==> config.mk <==
export PLATFORM = ihp-sg13g2
export DESIGN_NAME = snake_body_streamer_flat
export DESIGN_NICKNAME = d
export VERILOG_FILES = /design/src/rtl/snake_body_streamer_if.sv /design/src/rtl/snake_body_streamer.sv /design/src/flat_wrapper.sv
export SDC_FILE = /design/constraint.sdc
export NUM_CORES = 1
export LEC_CHECK = 0
export ABC_CLOCK_PERIOD_IN_PS = 4200
export BUFFER_PORTS_ARGS = -buffer_cell sg13g2_buf_2
export CAP_MARGIN = 20
export CORE_UTILIZATION = 55
export DETAILED_ROUTE_END_ITERATION = 10
export PLACE_DENSITY_LB_ADDON = 0.3
export SYNTH_ARGS = -nofsm -noshare
export SYNTH_HDL_FRONTEND = slang
export SYNTH_SLANG_ARGS = --single-unit
==> constraint.sdc <==
create_clock -name clock_25 -period 4.2 [get_ports clock_25]
set_clock_uncertainty 0.15 [all_clocks]
set_input_delay 0.84 -clock clock_25 [delete_from_list [all_inputs] [get_ports clock_25]]
set_output_delay 0.84 -clock clock_25 [all_outputs]
set_load 0.02 [all_outputs]
==> src/rtl/snake_body_streamer_if.sv <==
// Controller/renderer side bundle of the snake body streamer.
// master drives moves and head position, slave is the streamer.
interface snake_body_streamer_if #(
  parameter int SNAKE_LENGTH_BIT = 4
);
  logic                        move_tick;
  logic                        grow;
  logic [6:0]                  snake_head_x;
  logic [6:0]                  snake_head_y;
  logic [SNAKE_LENGTH_BIT-1:0] body_count;
  logic [6:0]                  snake_body_x;
  logic [6:0]                  snake_body_y;
  logic [SNAKE_LENGTH_BIT-1:0] snake_length;
  logic                        update_busy;
  logic                        self_hit;

  modport master (
    output move_tick, grow,
    output snake_head_x, snake_head_y,
    input  body_count, snake_body_x, snake_body_y,
    input  snake_length, update_busy, self_hit
  );

  modport slave (
    input  move_tick, grow,
    input  snake_head_x, snake_head_y,
    output body_count, snake_body_x, snake_body_y,
    output snake_length, update_busy, self_hit
  );
endinterface

==> src/rtl/snake_body_streamer.sv <==
// Snake body list: shift on move, grow on fruit, scan for self-hit,
// and stream every entry to the renderer one per clock.
module snake_body_streamer #(
  parameter int SNAKE_LENGTH_BIT = 4,
  parameter int SNAKE_LENGTH_MAX = 16,
  parameter int INIT_LENGTH      = 3,
  parameter int INIT_X           = 20,
  parameter int INIT_Y           = 20
) (
  input  logic                  clock_25,
  input  logic                  reset,
  snake_body_streamer_if.slave  bus
);
  localparam int LB = SNAKE_LENGTH_BIT;
  localparam int NE = SNAKE_LENGTH_MAX - 1;
  localparam logic [LB-1:0] LAST   = LB'(NE - 1);
  localparam logic [LB-1:0] LEN_MX = LB'(NE);

  typedef enum logic [1:0] {IDLE, SHIFT, SCAN} state_t;

  state_t                  state_q, state_d;
  logic [NE-1:0][6:0]      ent_x_q, ent_x_d;
  logic [NE-1:0][6:0]      ent_y_q, ent_y_d;
  logic [LB-1:0]           stream_idx_q, stream_idx_d;
  logic [LB-1:0]           body_count_q, body_count_d;
  logic [6:0]              body_x_q, body_x_d;
  logic [6:0]              body_y_q, body_y_d;
  logic [LB-1:0]           len_q, len_d;
  logic [LB-1:0]           scan_idx_q, scan_idx_d;
  logic [6:0]              old_x_q, old_x_d;
  logic [6:0]              old_y_q, old_y_d;
  logic                    grow_q, grow_d;
  logic                    hit_q, hit_d;

  always_comb begin
    state_d      = state_q;
    ent_x_d      = ent_x_q;
    ent_y_d      = ent_y_q;
    len_d        = len_q;
    scan_idx_d   = scan_idx_q;
    old_x_d      = old_x_q;
    old_y_d      = old_y_q;
    grow_d       = grow_q;
    hit_d        = hit_q;
    // stream index is the entry presented on the next clock
    stream_idx_d = (stream_idx_q == LAST) ? '0
                 : stream_idx_q + 1'b1;
    body_count_d = stream_idx_q;
    body_x_d     = ent_x_q[stream_idx_q];
    body_y_d     = ent_y_q[stream_idx_q];

    unique case (state_q)
      IDLE: begin
        if (bus.move_tick) begin
          old_x_d = bus.snake_head_x;
          old_y_d = bus.snake_head_y;
          grow_d  = bus.grow;
          hit_d   = 1'b0;
          state_d = SHIFT;
        end
      end
      SHIFT: begin
        for (int i = NE - 1; i >= 1; i--) begin
          ent_x_d[i] = ent_x_q[i-1];
          ent_y_d[i] = ent_y_q[i-1];
        end
        ent_x_d[0] = old_x_q;
        ent_y_d[0] = old_y_q;
        if (grow_q && len_q < LEN_MX) begin
          len_d = len_q + 1'b1;
        end
        scan_idx_d = '0;
        state_d    = SCAN;
      end
      SCAN: begin
        if (ent_x_q[scan_idx_q] == bus.snake_head_x &&
            ent_y_q[scan_idx_q] == bus.snake_head_y) begin
          hit_d = 1'b1;
        end
        if (scan_idx_q == len_q - 1'b1) begin
          state_d = IDLE;
        end else begin
          scan_idx_d = scan_idx_q + 1'b1;
        end
      end
      default: state_d = IDLE;
    endcase
  end

  always_ff @(posedge clock_25) begin
    if (reset) begin
      state_q      <= IDLE;
      for (int i = 0; i < NE; i++) begin
        ent_x_q[i] <= (i < INIT_LENGTH) ? 7'(INIT_X - 1 - i) : 7'd0;
        ent_y_q[i] <= (i < INIT_LENGTH) ? 7'(INIT_Y) : 7'd0;
      end
      stream_idx_q <= LB'(1 % NE);
      body_count_q <= '0;
      body_x_q     <= 7'(INIT_X - 1);
      body_y_q     <= 7'(INIT_Y);
      len_q        <= LB'(INIT_LENGTH);
      scan_idx_q   <= '0;
      old_x_q      <= '0;
      old_y_q      <= '0;
      grow_q       <= 1'b0;
      hit_q        <= 1'b0;
    end else begin
      state_q      <= state_d;
      ent_x_q      <= ent_x_d;
      ent_y_q      <= ent_y_d;
      stream_idx_q <= stream_idx_d;
      body_count_q <= body_count_d;
      body_x_q     <= body_x_d;
      body_y_q     <= body_y_d;
      len_q        <= len_d;
      scan_idx_q   <= scan_idx_d;
      old_x_q      <= old_x_d;
      old_y_q      <= old_y_d;
      grow_q       <= grow_d;
      hit_q        <= hit_d;
    end
  end

  assign bus.body_count   = body_count_q;
  assign bus.snake_body_x = body_x_q;
  assign bus.snake_body_y = body_y_q;
  assign bus.snake_length = len_q;
  assign bus.update_busy  = (state_q != IDLE);
  assign bus.self_hit     = hit_q;
endmodule
==> src/flat_wrapper.sv <==
// flat-port wrapper written by rule: the top's interface ports become plain ports
module snake_body_streamer_flat 
#(
  parameter int SNAKE_LENGTH_BIT = 4,
  parameter int SNAKE_LENGTH_MAX = 16,
  parameter int INIT_LENGTH      = 3,
  parameter int INIT_X           = 20,
  parameter int INIT_Y           = 20
)
  (clock_25, reset, bus_move_tick, bus_grow, bus_snake_head_x, bus_snake_head_y, bus_body_count, bus_snake_body_x, bus_snake_body_y, bus_snake_length, bus_update_busy, bus_self_hit);
  snake_body_streamer_if #(.SNAKE_LENGTH_BIT(SNAKE_LENGTH_BIT)) bus_i ();
  input  logic clock_25;
  input  logic reset;
  input wire logic [$bits(bus_i.move_tick)-1:0] bus_move_tick;
  input wire logic [$bits(bus_i.grow)-1:0] bus_grow;
  input wire logic [$bits(bus_i.snake_head_x)-1:0] bus_snake_head_x;
  input wire logic [$bits(bus_i.snake_head_y)-1:0] bus_snake_head_y;
  output wire logic [$bits(bus_i.body_count)-1:0] bus_body_count;
  output wire logic [$bits(bus_i.snake_body_x)-1:0] bus_snake_body_x;
  output wire logic [$bits(bus_i.snake_body_y)-1:0] bus_snake_body_y;
  output wire logic [$bits(bus_i.snake_length)-1:0] bus_snake_length;
  output wire logic [$bits(bus_i.update_busy)-1:0] bus_update_busy;
  output wire logic [$bits(bus_i.self_hit)-1:0] bus_self_hit;
  assign bus_i.move_tick = bus_move_tick;
  assign bus_i.grow = bus_grow;
  assign bus_i.snake_head_x = bus_snake_head_x;
  assign bus_i.snake_head_y = bus_snake_head_y;
  assign bus_body_count = bus_i.body_count;
  assign bus_snake_body_x = bus_i.snake_body_x;
  assign bus_snake_body_y = bus_i.snake_body_y;
  assign bus_snake_length = bus_i.snake_length;
  assign bus_update_busy = bus_i.update_busy;
  assign bus_self_hit = bus_i.self_hit;
  snake_body_streamer #(.SNAKE_LENGTH_BIT(SNAKE_LENGTH_BIT), .SNAKE_LENGTH_MAX(SNAKE_LENGTH_MAX), .INIT_LENGTH(INIT_LENGTH), .INIT_X(INIT_X), .INIT_Y(INIT_Y)) u_core (.clock_25(clock_25), .reset(reset), .bus(bus_i));
endmodule
==> results of run 1 <==
## state kept, by name (all words and copies together), names as in the netlist
signal and count:
u_core.scan_idx_q 4, u_core.state_q 2, u_core.bus.snake_body_y 7, u_core.old_y_q 7
u_core.body_count_d 4, u_core.ent_x_q 105, u_core.ent_y_q 105, u_core.bus.body_count 4
u_core.bus.snake_body_x 7, u_core.grow_q 1, u_core.old_x_q 7, u_core.bus.snake_length 4
u_core.bus.self_hit 1
## cell type report
class / count / area (sq um) / area share [%]
flip-flops and latches: 258 / 12600 / 41.4
multi-input cells: 1059 / 12300 / 40.2
clock buffers: 50 / 2070 / 6.79
tie cells: 258 / 1870 / 6.14
repair buffers: 208 / 1580 / 5.19
inverters: 11 / 61.7 / 0.202
## report_power, final
group,switching [mW],internal [mW]
Combinational,0.223,0.176
Clock,0.775,1.57
Sequential,0.0187,3.35
## cells by family after synthesis
group,after synthesis
buffers and inverters,141
AOI/OAI and AO/OA,297
muxes,149
other,1
xor gates and xnor gates,26
and+or+nand+nor,587
DFF,258
## worst min path at each step
stage                                   start                        endpoint  slack [ns]  cells past startpoint
6_report       u_core.old_y_q[1]$_SDFFE_PP0P_  u_core.ent_y_q[1]$_SDFFE_PP0P_        0.14                      2
5_1_grt        u_core.old_y_q[1]$_SDFFE_PP0P_  u_core.ent_y_q[1]$_SDFFE_PP0P_        0.15                      2
4_1_cts        u_core.old_y_q[1]$_SDFFE_PP0P_  u_core.ent_y_q[1]$_SDFFE_PP0P_        0.14                      2
3_5_place_dp   u_core.old_y_q[1]$_SDFFE_PP0P_  u_core.ent_y_q[1]$_SDFFE_PP0P_        0.13                      2
3_3_place_gp   u_core.old_y_q[1]$_SDFFE_PP0P_  u_core.ent_y_q[1]$_SDFFE_PP0P_        0.13                      2
2_1_floorplan  u_core.old_x_q[3]$_SDFFE_PP0P_  u_core.ent_x_q[3]$_SDFFE_PP0P_        0.12                      2
## metal layers
layer	wire, um	share of wire, %	vias to the layer above	GRT usage [%]
Metal1	-	-	5837	-
Metal2	26400	53	5258	25.8
Metal3	22000	44	253	15.8
Metal4	1650	3.3	5	0.101
Metal5	59	0.12	-	0
## worst max-delay path: cells and delay by family (launching register included)
family	cells	cell delay [ns]
and+or+nand+nor	2	0.35
AOI/OAI and AO/OA	1	0.08
buffers and inverters	3	0.71
xor gates and xnor gates	1	0.14
muxes	2	0.46
DFF	1	0.35
## layout by cell type (no fill, tap or decap), types with 4 or more instances in the layout
cell	instances
nand2_1	446
dfrbpq_1	258
tiehi	258
a21oi_1	247
buf_1	167
mux4_1	95
mux2_1	54
nor2b_1	42
buf_16	41
buf_2	41
nor2_1	30
o21ai_1	30
or2_1	18
xnor2_1	14
xor2_1	12
a21o_1	11
inv_1	10
nor3_1	10
buf_8	9
and2_1	8
nand2b_1	7
nand3_1	6
nor4_1	5
a22oi_1	5
nand4_1	5
nand3b_1	4
==> impl_metrics.csv, run 1 <==
group,metric,value,unit
outcome,status,"finished, final reports clean",
logic_synthesis,post-synth-top-count-cell,"nand2_1",
worst_hold_path,min_path_type,"reg -> reg",
critical_path,arrival,2.38,ns
logic_synthesis,synth_area_leaders,"dfrbpq_1 (48%), mux4_1 (14%), nand2_1 (12%)",
timing,max_slew.worst_pin.slew,0.772,ns
grt,antenna_found_initial,0,
grt,grt-ovfl-total,0,
layout,diodes,0,
logic_synthesis,syn_area_per_cell,18.0,sq um
floorplanning,coreArea,0.0470,sq mm
clocking,cts_max_path_buffers,3,
critical_path,crit_slowest_cell,"dfrbpq_1",
timing,setup_tns,0,ns
logic_synthesis,synth.largest_area_cell,"dfrbpq_1",
critical_path,rrSetupSlack,1.84,ns
layout,postLayoutCellArea,0.0305,sq mm
clocking,ctsResizeCount,0,
route,num_vias,11400,
floorplanning,die_area,0.0642,sq mm
place,post-place-ws,1.83,ns
critical_path,crit_required,4.23,ns
logic_synthesis,yosysUniqueCellTypes,35,
place,dpl_cell_area,0.0284,sq mm
critical_path,path_class,"reg -> reg",
floorplanning,start_util,55.9,%
critical_path,crit_path_cell_trace,"buf_1 > buf_1 > buf_1 > mux4_1 > xnor2_1 > nand4_1 > mux2_1 > or4_1 > o21ai_1",
critical_path,startpoint,"u_core.scan_idx_q[0]$_SDFFE_PP0P_",
timing,fin_ws,1.84,ns
timing,hold_violations,0,
floorplanning,ios,42,
logic_synthesis,ys_ff_latch,258,
floorplanning,tap_cells,0,
layout,nets,1856,
grt,grt_pass1_vias,11400,
logic_synthesis,synth-xor-area-share,1.44,%
route,drt_wl_total,50.1,mm
layout,drive_gt1_share,5.10,%
timing,rsz0062_at_grt,"no",
critical_path,worst_setup_path_end_kind,"flip-flop",
route,dr.pass1.iters,5,
clocking,cts_hold_buf,0,
grt,grt_pass1_wl,78.7,mm
logic_synthesis,synth_comb_area_leader,"multiplexers",
job,maxCapViolCount,0,
pwr,vdd_drop_max,6.17,mV
critical_path,cp_common_cell,"buf_1",
pwr,p_total,6.11,mW
floorplanning,die_h,253,um
pwr,p_leak,1190,nW
logic_synthesis,synth-seq-area-share,48.2,%
logic_synthesis,ys_top_cells_by_count,"nand2_1 (446), dfrbpq_1 (258), a21oi_1 (247)",
timing,max_freq,425,MHz
clocking,cts_setup_buffers,0,
layout,area_growth,16.2,%
critical_path,start_kind,"flip-flop",
clocking,cts_max_level,3,
critical_path,rr_endpoint,"u_core.bus.self_hit$_SDFFE_PP0P_",
floorplanning,core.rowCount,57,
critical_path,crit_end,"u_core.bus.self_hit$_SDFFE_PP0P_",
route,drt-wirelength-per-cell,27.2,um
logic_synthesis,synthSimpleGateAreaFrac,17.3,%
route,route.detailed.drc,0,
logic_synthesis,syn_area,0.0262,sq mm
critical_path,r2r_cells,9,
logic_synthesis,synth_compound_area_share,10.5,%
timing,fin_hold_ws,0.140,ns
logic_synthesis,ys_warn_count,1,
floorplanning,dieWidth,253,um
clocking,clk_pin_slew_worst_paths,0.03,ns
critical_path,worst-path-max-fanout,8,
timing,drv_fanout,0,
clocking,cts-root-buf,"buf_8",
grt,grt_max_degree,9,
timing,fin_crit,2.36,ns
layout,nFillCells,2237,
timing,drv_slew,0,
critical_path,r2r-start,"u_core.scan_idx_q[0]$_SDFFE_PP0P_",
clocking,clock-sinks,258,
grt,grtUsageTotal,10.2,%
logic_synthesis,postSynthCellCount,1459,
logic_synthesis,synth_top_area_share,48.2,%
place,io_buffers,41,
clocking,cts_tree,"done",
timing,slew_headroom,69.2,%
place,dp_hpwl,37.6,mm
route,drt-initial-drc-count,719,
logic_synthesis,synth-main-ff-cell,"dfrbpq_1",
route,via_per_inst,6.16,
pwr,p_per_area,200,mW/mm^2
timing,fin_crit_sh,56.1,%
clocking,cts_made_buffers,42,
critical_path,slowest_delay,0.35,ns
place,dpl.cell_count,1794,
logic_synthesis,synth.area.mux_share,17.5,%
place,place.gp.congestion,0.479,
clocking,worstSkewPairLatency,0.31,ns
layout,final-instance-count-excl-fill,1844,
layout,final_util,65.0,%
timing,setup_viol,0,
route,detail-route-antenna-nets,0,
Power figures use the tool's default switching activity.
==> run 2: changes to the inputs <==
Settings changed: ABC_CLOCK_PERIOD_IN_PS 4200 to 2300.
Clock period 4.2 ns to 2.3 ns, I/O delays scaled along.
==> impl_metrics.csv, run 2 (synthesized netlist as in run 1, its figures left out) <==
group,metric,value,unit
timing,fin_crit_sh,85.7,%
timing,rsz0062_at_grt,"no",
floorplanning,tap_cells,0,
floorplanning,core.rowCount,57,
timing,setup_tns,0,ns
place,dpl.cell_count,1818,
critical_path,path_class,"reg -> reg",
timing,max_slew.worst_pin.slew,0.437,ns
floorplanning,die_area,0.0642,sq mm
place,io_buffers,41,
timing,drv_slew,0,
pwr,pwr-share-comb,6.6,%
critical_path,crit_required,2.33,ns
layout,nets,1880,
grt,grt_max_degree,9,
pwr,p_leak,1180,nW
floorplanning,die_h,253,um
layout,final_cell_mix,"nand2_1 (446), dfrbpq_1 (258), tiehi (258)",
timing,fin_hold_ws,0.142,ns
critical_path,r2r-start,"u_core.scan_idx_q[2]$_SDFFE_PP0P_",
grt,grt_pass1_vias,11500,
critical_path,start_kind,"flip-flop",
floorplanning,coreArea,0.0470,sq mm
route,dr.pass1.iters,5,
route,route.detailed.drc,0,
timing,fin_ws,0.328,ns
critical_path,rrSetupSlack,0.33,ns
floorplanning,start_util,55.9,%
layout,area_growth,17.4,%
clocking,cts_max_path_buffers,3,
layout,drive_gt1_share,6.53,%
layout,final-instance-count-excl-fill,1868,
pwr,seqPwrFrac,55.2,%
route,num_vias,11400,
clocking,ctsResizeCount,0,
critical_path,worst_setup_path_end_kind,"flip-flop",
timing,hold_violations,0,
pwr,clock_power_share,38.2,%
clocking,cts_tree,"done",
clocking,cts_hold_buf,0,
job,maxCapViolCount,0,
grt,grt-ovfl-total,0,
timing,slew_headroom,82.6,%
pwr,swShare,16.5,%
route,drt-initial-drc-count,734,
floorplanning,ios,42,
clocking,cts_max_level,3,
floorplanning,dieWidth,253,um
clocking,cts-root-buf,"buf_8",
critical_path,startpoint,"u_core.scan_idx_q[2]$_SDFFE_PP0P_",
pwr,p_sw,1.84,mW
route,detail-route-antenna-nets,0,
pwr,p_per_area,362,mW/mm^2
critical_path,arrival,2.00,ns
grt,antenna_found_initial,0,
timing,fin_crit,1.97,ns
pwr,vdd_drop_max,5.98,mV
clocking,cts_made_buffers,42,
place,dpl_cell_area,0.0287,sq mm
critical_path,crit_end,"u_core.bus.self_hit$_SDFFE_PP0P_",
worst_hold_path,min_path_type,"reg -> reg",
critical_path,rr_endpoint,"u_core.bus.self_hit$_SDFFE_PP0P_",
timing,max_freq,507,MHz
place,dp_hpwl,38.1,mm
critical_path,worst-path-max-fanout,8,
pwr,p_int,9.32,mW
grt,grtUsageTotal,10.2,%
timing,drv_fanout,0,
layout,top_regs,"u_core.ent_x_q x105, u_core.ent_y_q x105",
place,post-place-ws,0.365,ns
clocking,clk_pin_slew_worst_paths,0.03,ns
route,drt-wirelength-per-cell,26.8,um
layout,postLayoutCellArea,0.0308,sq mm
outcome,status,"finished, final reports clean",
place,place.gp.congestion,0.490,
clocking,worstSkewPairLatency,0.31,ns
layout,diodes,0,
grt,grt_pass1_wl,78.7,mm
layout,final_common_cell,"nand2_1",
route,via_per_inst,6.08,
timing,setup_viol,0,
critical_path,r2r_cells,9,
route,drt_wl_total,50.0,mm
clocking,clock-sinks,258,
clocking,cts_setup_buffers,0,
run 2: cell types whose count changed in the layout (fill, tap and decap cells not counted), sizes merged:
cell	before	now
buf	258	282
run 2: worst min path at each step:
stage | from | endpoint | cells past startpoint
finish | u_core.old_y_q[1]$_SDFFE_PP0P_ | u_core.ent_y_q[1]$_SDFFE_PP0P_ | 2
global route | u_core.old_y_q[6]$_SDFFE_PP0P_ | u_core.ent_y_q[6]$_SDFFE_PP0P_ | 2
CTS | u_core.old_y_q[6]$_SDFFE_PP0P_ | u_core.ent_y_q[6]$_SDFFE_PP0P_ | 2
detailed placement | u_core.old_y_q[1]$_SDFFE_PP0P_ | u_core.ent_y_q[1]$_SDFFE_PP0P_ | 2
global placement | u_core.old_y_q[1]$_SDFFE_PP0P_ | u_core.ent_y_q[1]$_SDFFE_PP0P_ | 2
floorplan | u_core.old_x_q[3]$_SDFFE_PP0P_ | u_core.ent_x_q[3]$_SDFFE_PP0P_ | 2
run 2: final cells by class:
| class | instances | area (sq um) |
|---|---|---|
| multi-input cells | 1059 | 12300 |
| flip-flops and latches | 258 | 12600 |
| clock buffers | 50 | 2070 |
| tie cells | 258 | 1870 |
| inverters | 11 | 61.7 |
| fillers | 2227 | 16100 |
| repair buffers | 232 | 1890 |
run 2: power by group through the flow:
stage / registers (mW) / clock network [mW] / logic [mW]
after floorplan: 6.19 / 0 / 0.542
after global placement: 6.20 / 0 / 0.720
after detailed placement: 6.21 / 0 / 0.727
after CTS: 6.16 / 4.29 / 0.731
after global routing: 6.16 / 4.47 / 0.799
final: 6.16 / 4.26 / 0.741
run 2: stage by stage:
stage               power, mW  util, %
floorplan                6.73        -
global placement         6.92     61.2
detailed placement       6.93     61.2
CTS                      11.2     65.6
global route             11.4     65.6
finish                   11.2     65.6
run 2: worst max-delay path, stage by stage, from the launching register on:
cell and delay (ns):
dfrbpq_1 0.31, buf_2 0.20, buf_1 0.23, mux2_1 0.21, nor3_1 0.09, nor4_1 0.09
a221oi_1 0.17, and4_1 0.20, nand4_1 0.11, o21ai_1 0.10
run 2: metal layers:
metal	global-route usage [%]	part of all wire (%)	wire, um	vias up
Metal5	0	0.0080	4	-
Metal2	26.1	54	26800	5208
Metal1	-	-	-	5888
Metal4	0.115	3.0	1500	4
Metal3	15.6	43	21700	250
==> run 3: changes to the inputs <==
Settings changed: CAP_MARGIN 20 to not set, CELL_PAD_IN_SITES_DETAIL_PLACEMENT set to 0, CELL_PAD_IN_SITES_GLOBAL_PLACEMENT set to 1, CORE_UTILIZATION 55 to 51.
==> impl_metrics.csv, run 3 (synthesized netlist as in run 1, its figures left out) <==
group,metric,value,unit
layout,final_cell_mix,"nand2_1 (446), dfrbpq_1 (258), tiehi (258)",
route,drt-wirelength-per-cell,27.2,um
critical_path,crit_required,2.33,ns
timing,drv_slew,0,
timing,hold_violations,0,
pwr,p_leak,1380,nW
timing,slew_headroom,85.8,%
place,post-place-ws,0.0943,ns
floorplanning,die_area,0.0686,sq mm
critical_path,path_class,"reg -> reg",
pwr,p_sw,1.85,mW
timing,max_freq,464,MHz
route,num_vias,11400,
critical_path,start_kind,"flip-flop",
floorplanning,die_h,262,um
pwr,seqPwrFrac,55.1,%
timing,rsz0062_at_grt,"no",
worst_hold_path,min_path_type,"reg -> reg",
timing,drv_fanout,0,
layout,nets,1893,
clocking,worstSkewPairLatency,0.31,ns
route,route.detailed.drc,0,
grt,grt_pass1_vias,11700,
place,dp_hpwl,39.1,mm
critical_path,r2r-start,"u_core.scan_idx_q[2]$_SDFFE_PP0P_",
critical_path,startpoint,"u_core.scan_idx_q[2]$_SDFFE_PP0P_",
grt,grtUsageTotal,9.85,%
outcome,status,"finished, final reports clean",
critical_path,rr_endpoint,"u_core.bus.self_hit$_SDFFE_PP0P_",
grt,grt-ovfl-total,0,
critical_path,crit_path_cell_trace,"buf_2 > buf_4 > mux2_1 > mux4_1 > xnor2_1 > nand4_1 > mux2_1 > or4_1 > o21ai_1",
critical_path,slowest_delay,0.25,ns
place,io_buffers,41,
route,via_per_inst,6.06,
grt,antenna_found_initial,0,
timing,fin_crit,2.15,ns
layout,final_common_cell,"nand2_1",
layout,top_regs,"u_core.ent_x_q x105, u_core.ent_y_q x105",
grt,grt_pass1_wl,81.3,mm
timing,setup_tns,0,ns
timing,fin_crit_sh,93.6,%
critical_path,rrSetupSlack,0.15,ns
critical_path,r2r_cells,9,
pwr,swShare,16.5,%
grt,grt_max_degree,9,
floorplanning,core.rowCount,59,
pwr,pwr-share-comb,6.8,%
layout,diodes,0,
clocking,clock-sinks,258,
timing,setup_viol,0,
clocking,cts-root-buf,"buf_8",
route,metal4_length,2.15,mm
clocking,cts_setup_buffers,0,
floorplanning,ios,42,
place,place.gp.congestion,0.445,
route,dr.pass1.iters,5,
floorplanning,dieWidth,262,um
timing,fin_ws,0.146,ns
critical_path,cp_common_cell,"mux2_1",
pwr,p_per_area,361,mW/mm^2
clocking,cts_made_buffers,42,
route,drt-initial-drc-count,495,
timing,max_slew.worst_pin.slew,0.357,ns
critical_path,arrival,2.18,ns
critical_path,crit_slowest_cell,"or4_1",
critical_path,crit_end,"u_core.bus.self_hit$_SDFFE_PP0P_",
route,metal2Wirelength,27.0,mm
critical_path,worst_setup_path_end_kind,"flip-flop",
clocking,cts_max_path_buffers,3,
layout,drive_gt1_share,7.07,%
job,maxCapViolCount,0,
clocking,cts_tree,"done",
critical_path,worst-path-max-fanout,8,
pwr,p_int,9.33,mW
floorplanning,coreArea,0.0505,sq mm
route,detail-route-antenna-nets,0,
route,route.metal3.wl,22.0,mm
pwr,clock_power_share,38.1,%
clocking,clk_pin_slew_worst_paths,0.03,ns
clocking,cts_max_level,3,
floorplanning,tap_cells,0,
floorplanning,start_util,51.9,%
pwr,vdd_drop_max,9.10,mV
layout,area_growth,18.0,%
route,drt_wl_total,51.2,mm
==> run 3: cell count changes in the layout (fill, tap and decap cells not counted), sizes merged <==
cell  delta
buf     +13
==> run 3: worst max-delay path: cells and delay by family, from the launching register on <==
| kind | cells | cell delay, ns |
|---|---|---|
| multiplexers | 3 | 0.56 |
| AO/OA/AOI/OAI | 1 | 0.09 |
| flip-flops | 1 | 0.24 |
| AND/OR/NAND/NOR | 2 | 0.45 |
| XOR/XNOR | 1 | 0.17 |
| buffers and inverters | 2 | 0.36 |
==> run 3: power by group through the flow <==
stage / registers [mW] / logic (mW) / clock network (mW)
global route: 6.16 / 0.821 / 4.48
CTS: 6.16 / 0.754 / 4.29
finish: 6.16 / 0.758 / 4.26
floorplan: 6.19 / 0.542 / 0
global placement: 6.21 / 0.744 / 0
detailed placement: 6.21 / 0.751 / 0
==> run 3: repair_timing <==
action                                  in CTS  in global routing
hold buffers                                 0                  0
gates resized for setup                      0                  1
endpoints found under the setup margin       0                  1
==> run 3: area by class of cell <==
cell class              instances  area [sq um]
flip-flops and latches        258         12600
tie cells                     258          1870
fillers                      2582         19600
multi-input cells            1059         12300
repair buffers                245          2050
clock buffers                  50          2070
inverters                      11          61.7
==> run 3: metrics by stage <==
step                      hold slack (ns)  total power [mW]  area (sq um)  utilization, %  instances
after global placement              0.134              6.95         28900            57.2       1829
after floorplan                     0.123              6.73         28100               -       1716
after detailed placement            0.142              6.96         28900            57.2       1831
final                               0.146              11.2         31000            61.3       1881
after global routing                0.151              11.5         31000            61.3       1881
after CTS                           0.149              11.2         31000            61.3       1881
==> run 3: how the worst min path moves through the flow <==
stage | start | end | cells past startpoint
after global routing | bus_grow | u_core.grow_q$_SDFFE_PP0P_ | 3
after global placement | u_core.old_y_q[5]$_SDFFE_PP0P_ | u_core.ent_y_q[5]$_SDFFE_PP0P_ | 2
after CTS | u_core.old_y_q[3]$_SDFFE_PP0P_ | u_core.ent_y_q[3]$_SDFFE_PP0P_ | 2
after detailed placement | u_core.old_y_q[3]$_SDFFE_PP0P_ | u_core.ent_y_q[3]$_SDFFE_PP0P_ | 2
after floorplan | u_core.old_x_q[3]$_SDFFE_PP0P_ | u_core.ent_x_q[3]$_SDFFE_PP0P_ | 2
final | u_core.old_y_q[3]$_SDFFE_PP0P_ | u_core.ent_y_q[3]$_SDFFE_PP0P_ | 2
==> run 3: per-layer routing <==
metal   up-vias  part of all wire, %  GRT usage, %
Metal1     5925                    -             -
Metal2     5217                   53          24.8
Metal3      258                   43          15.2
Metal4        8                  4.2         0.433
Metal5        -                 0.18             0
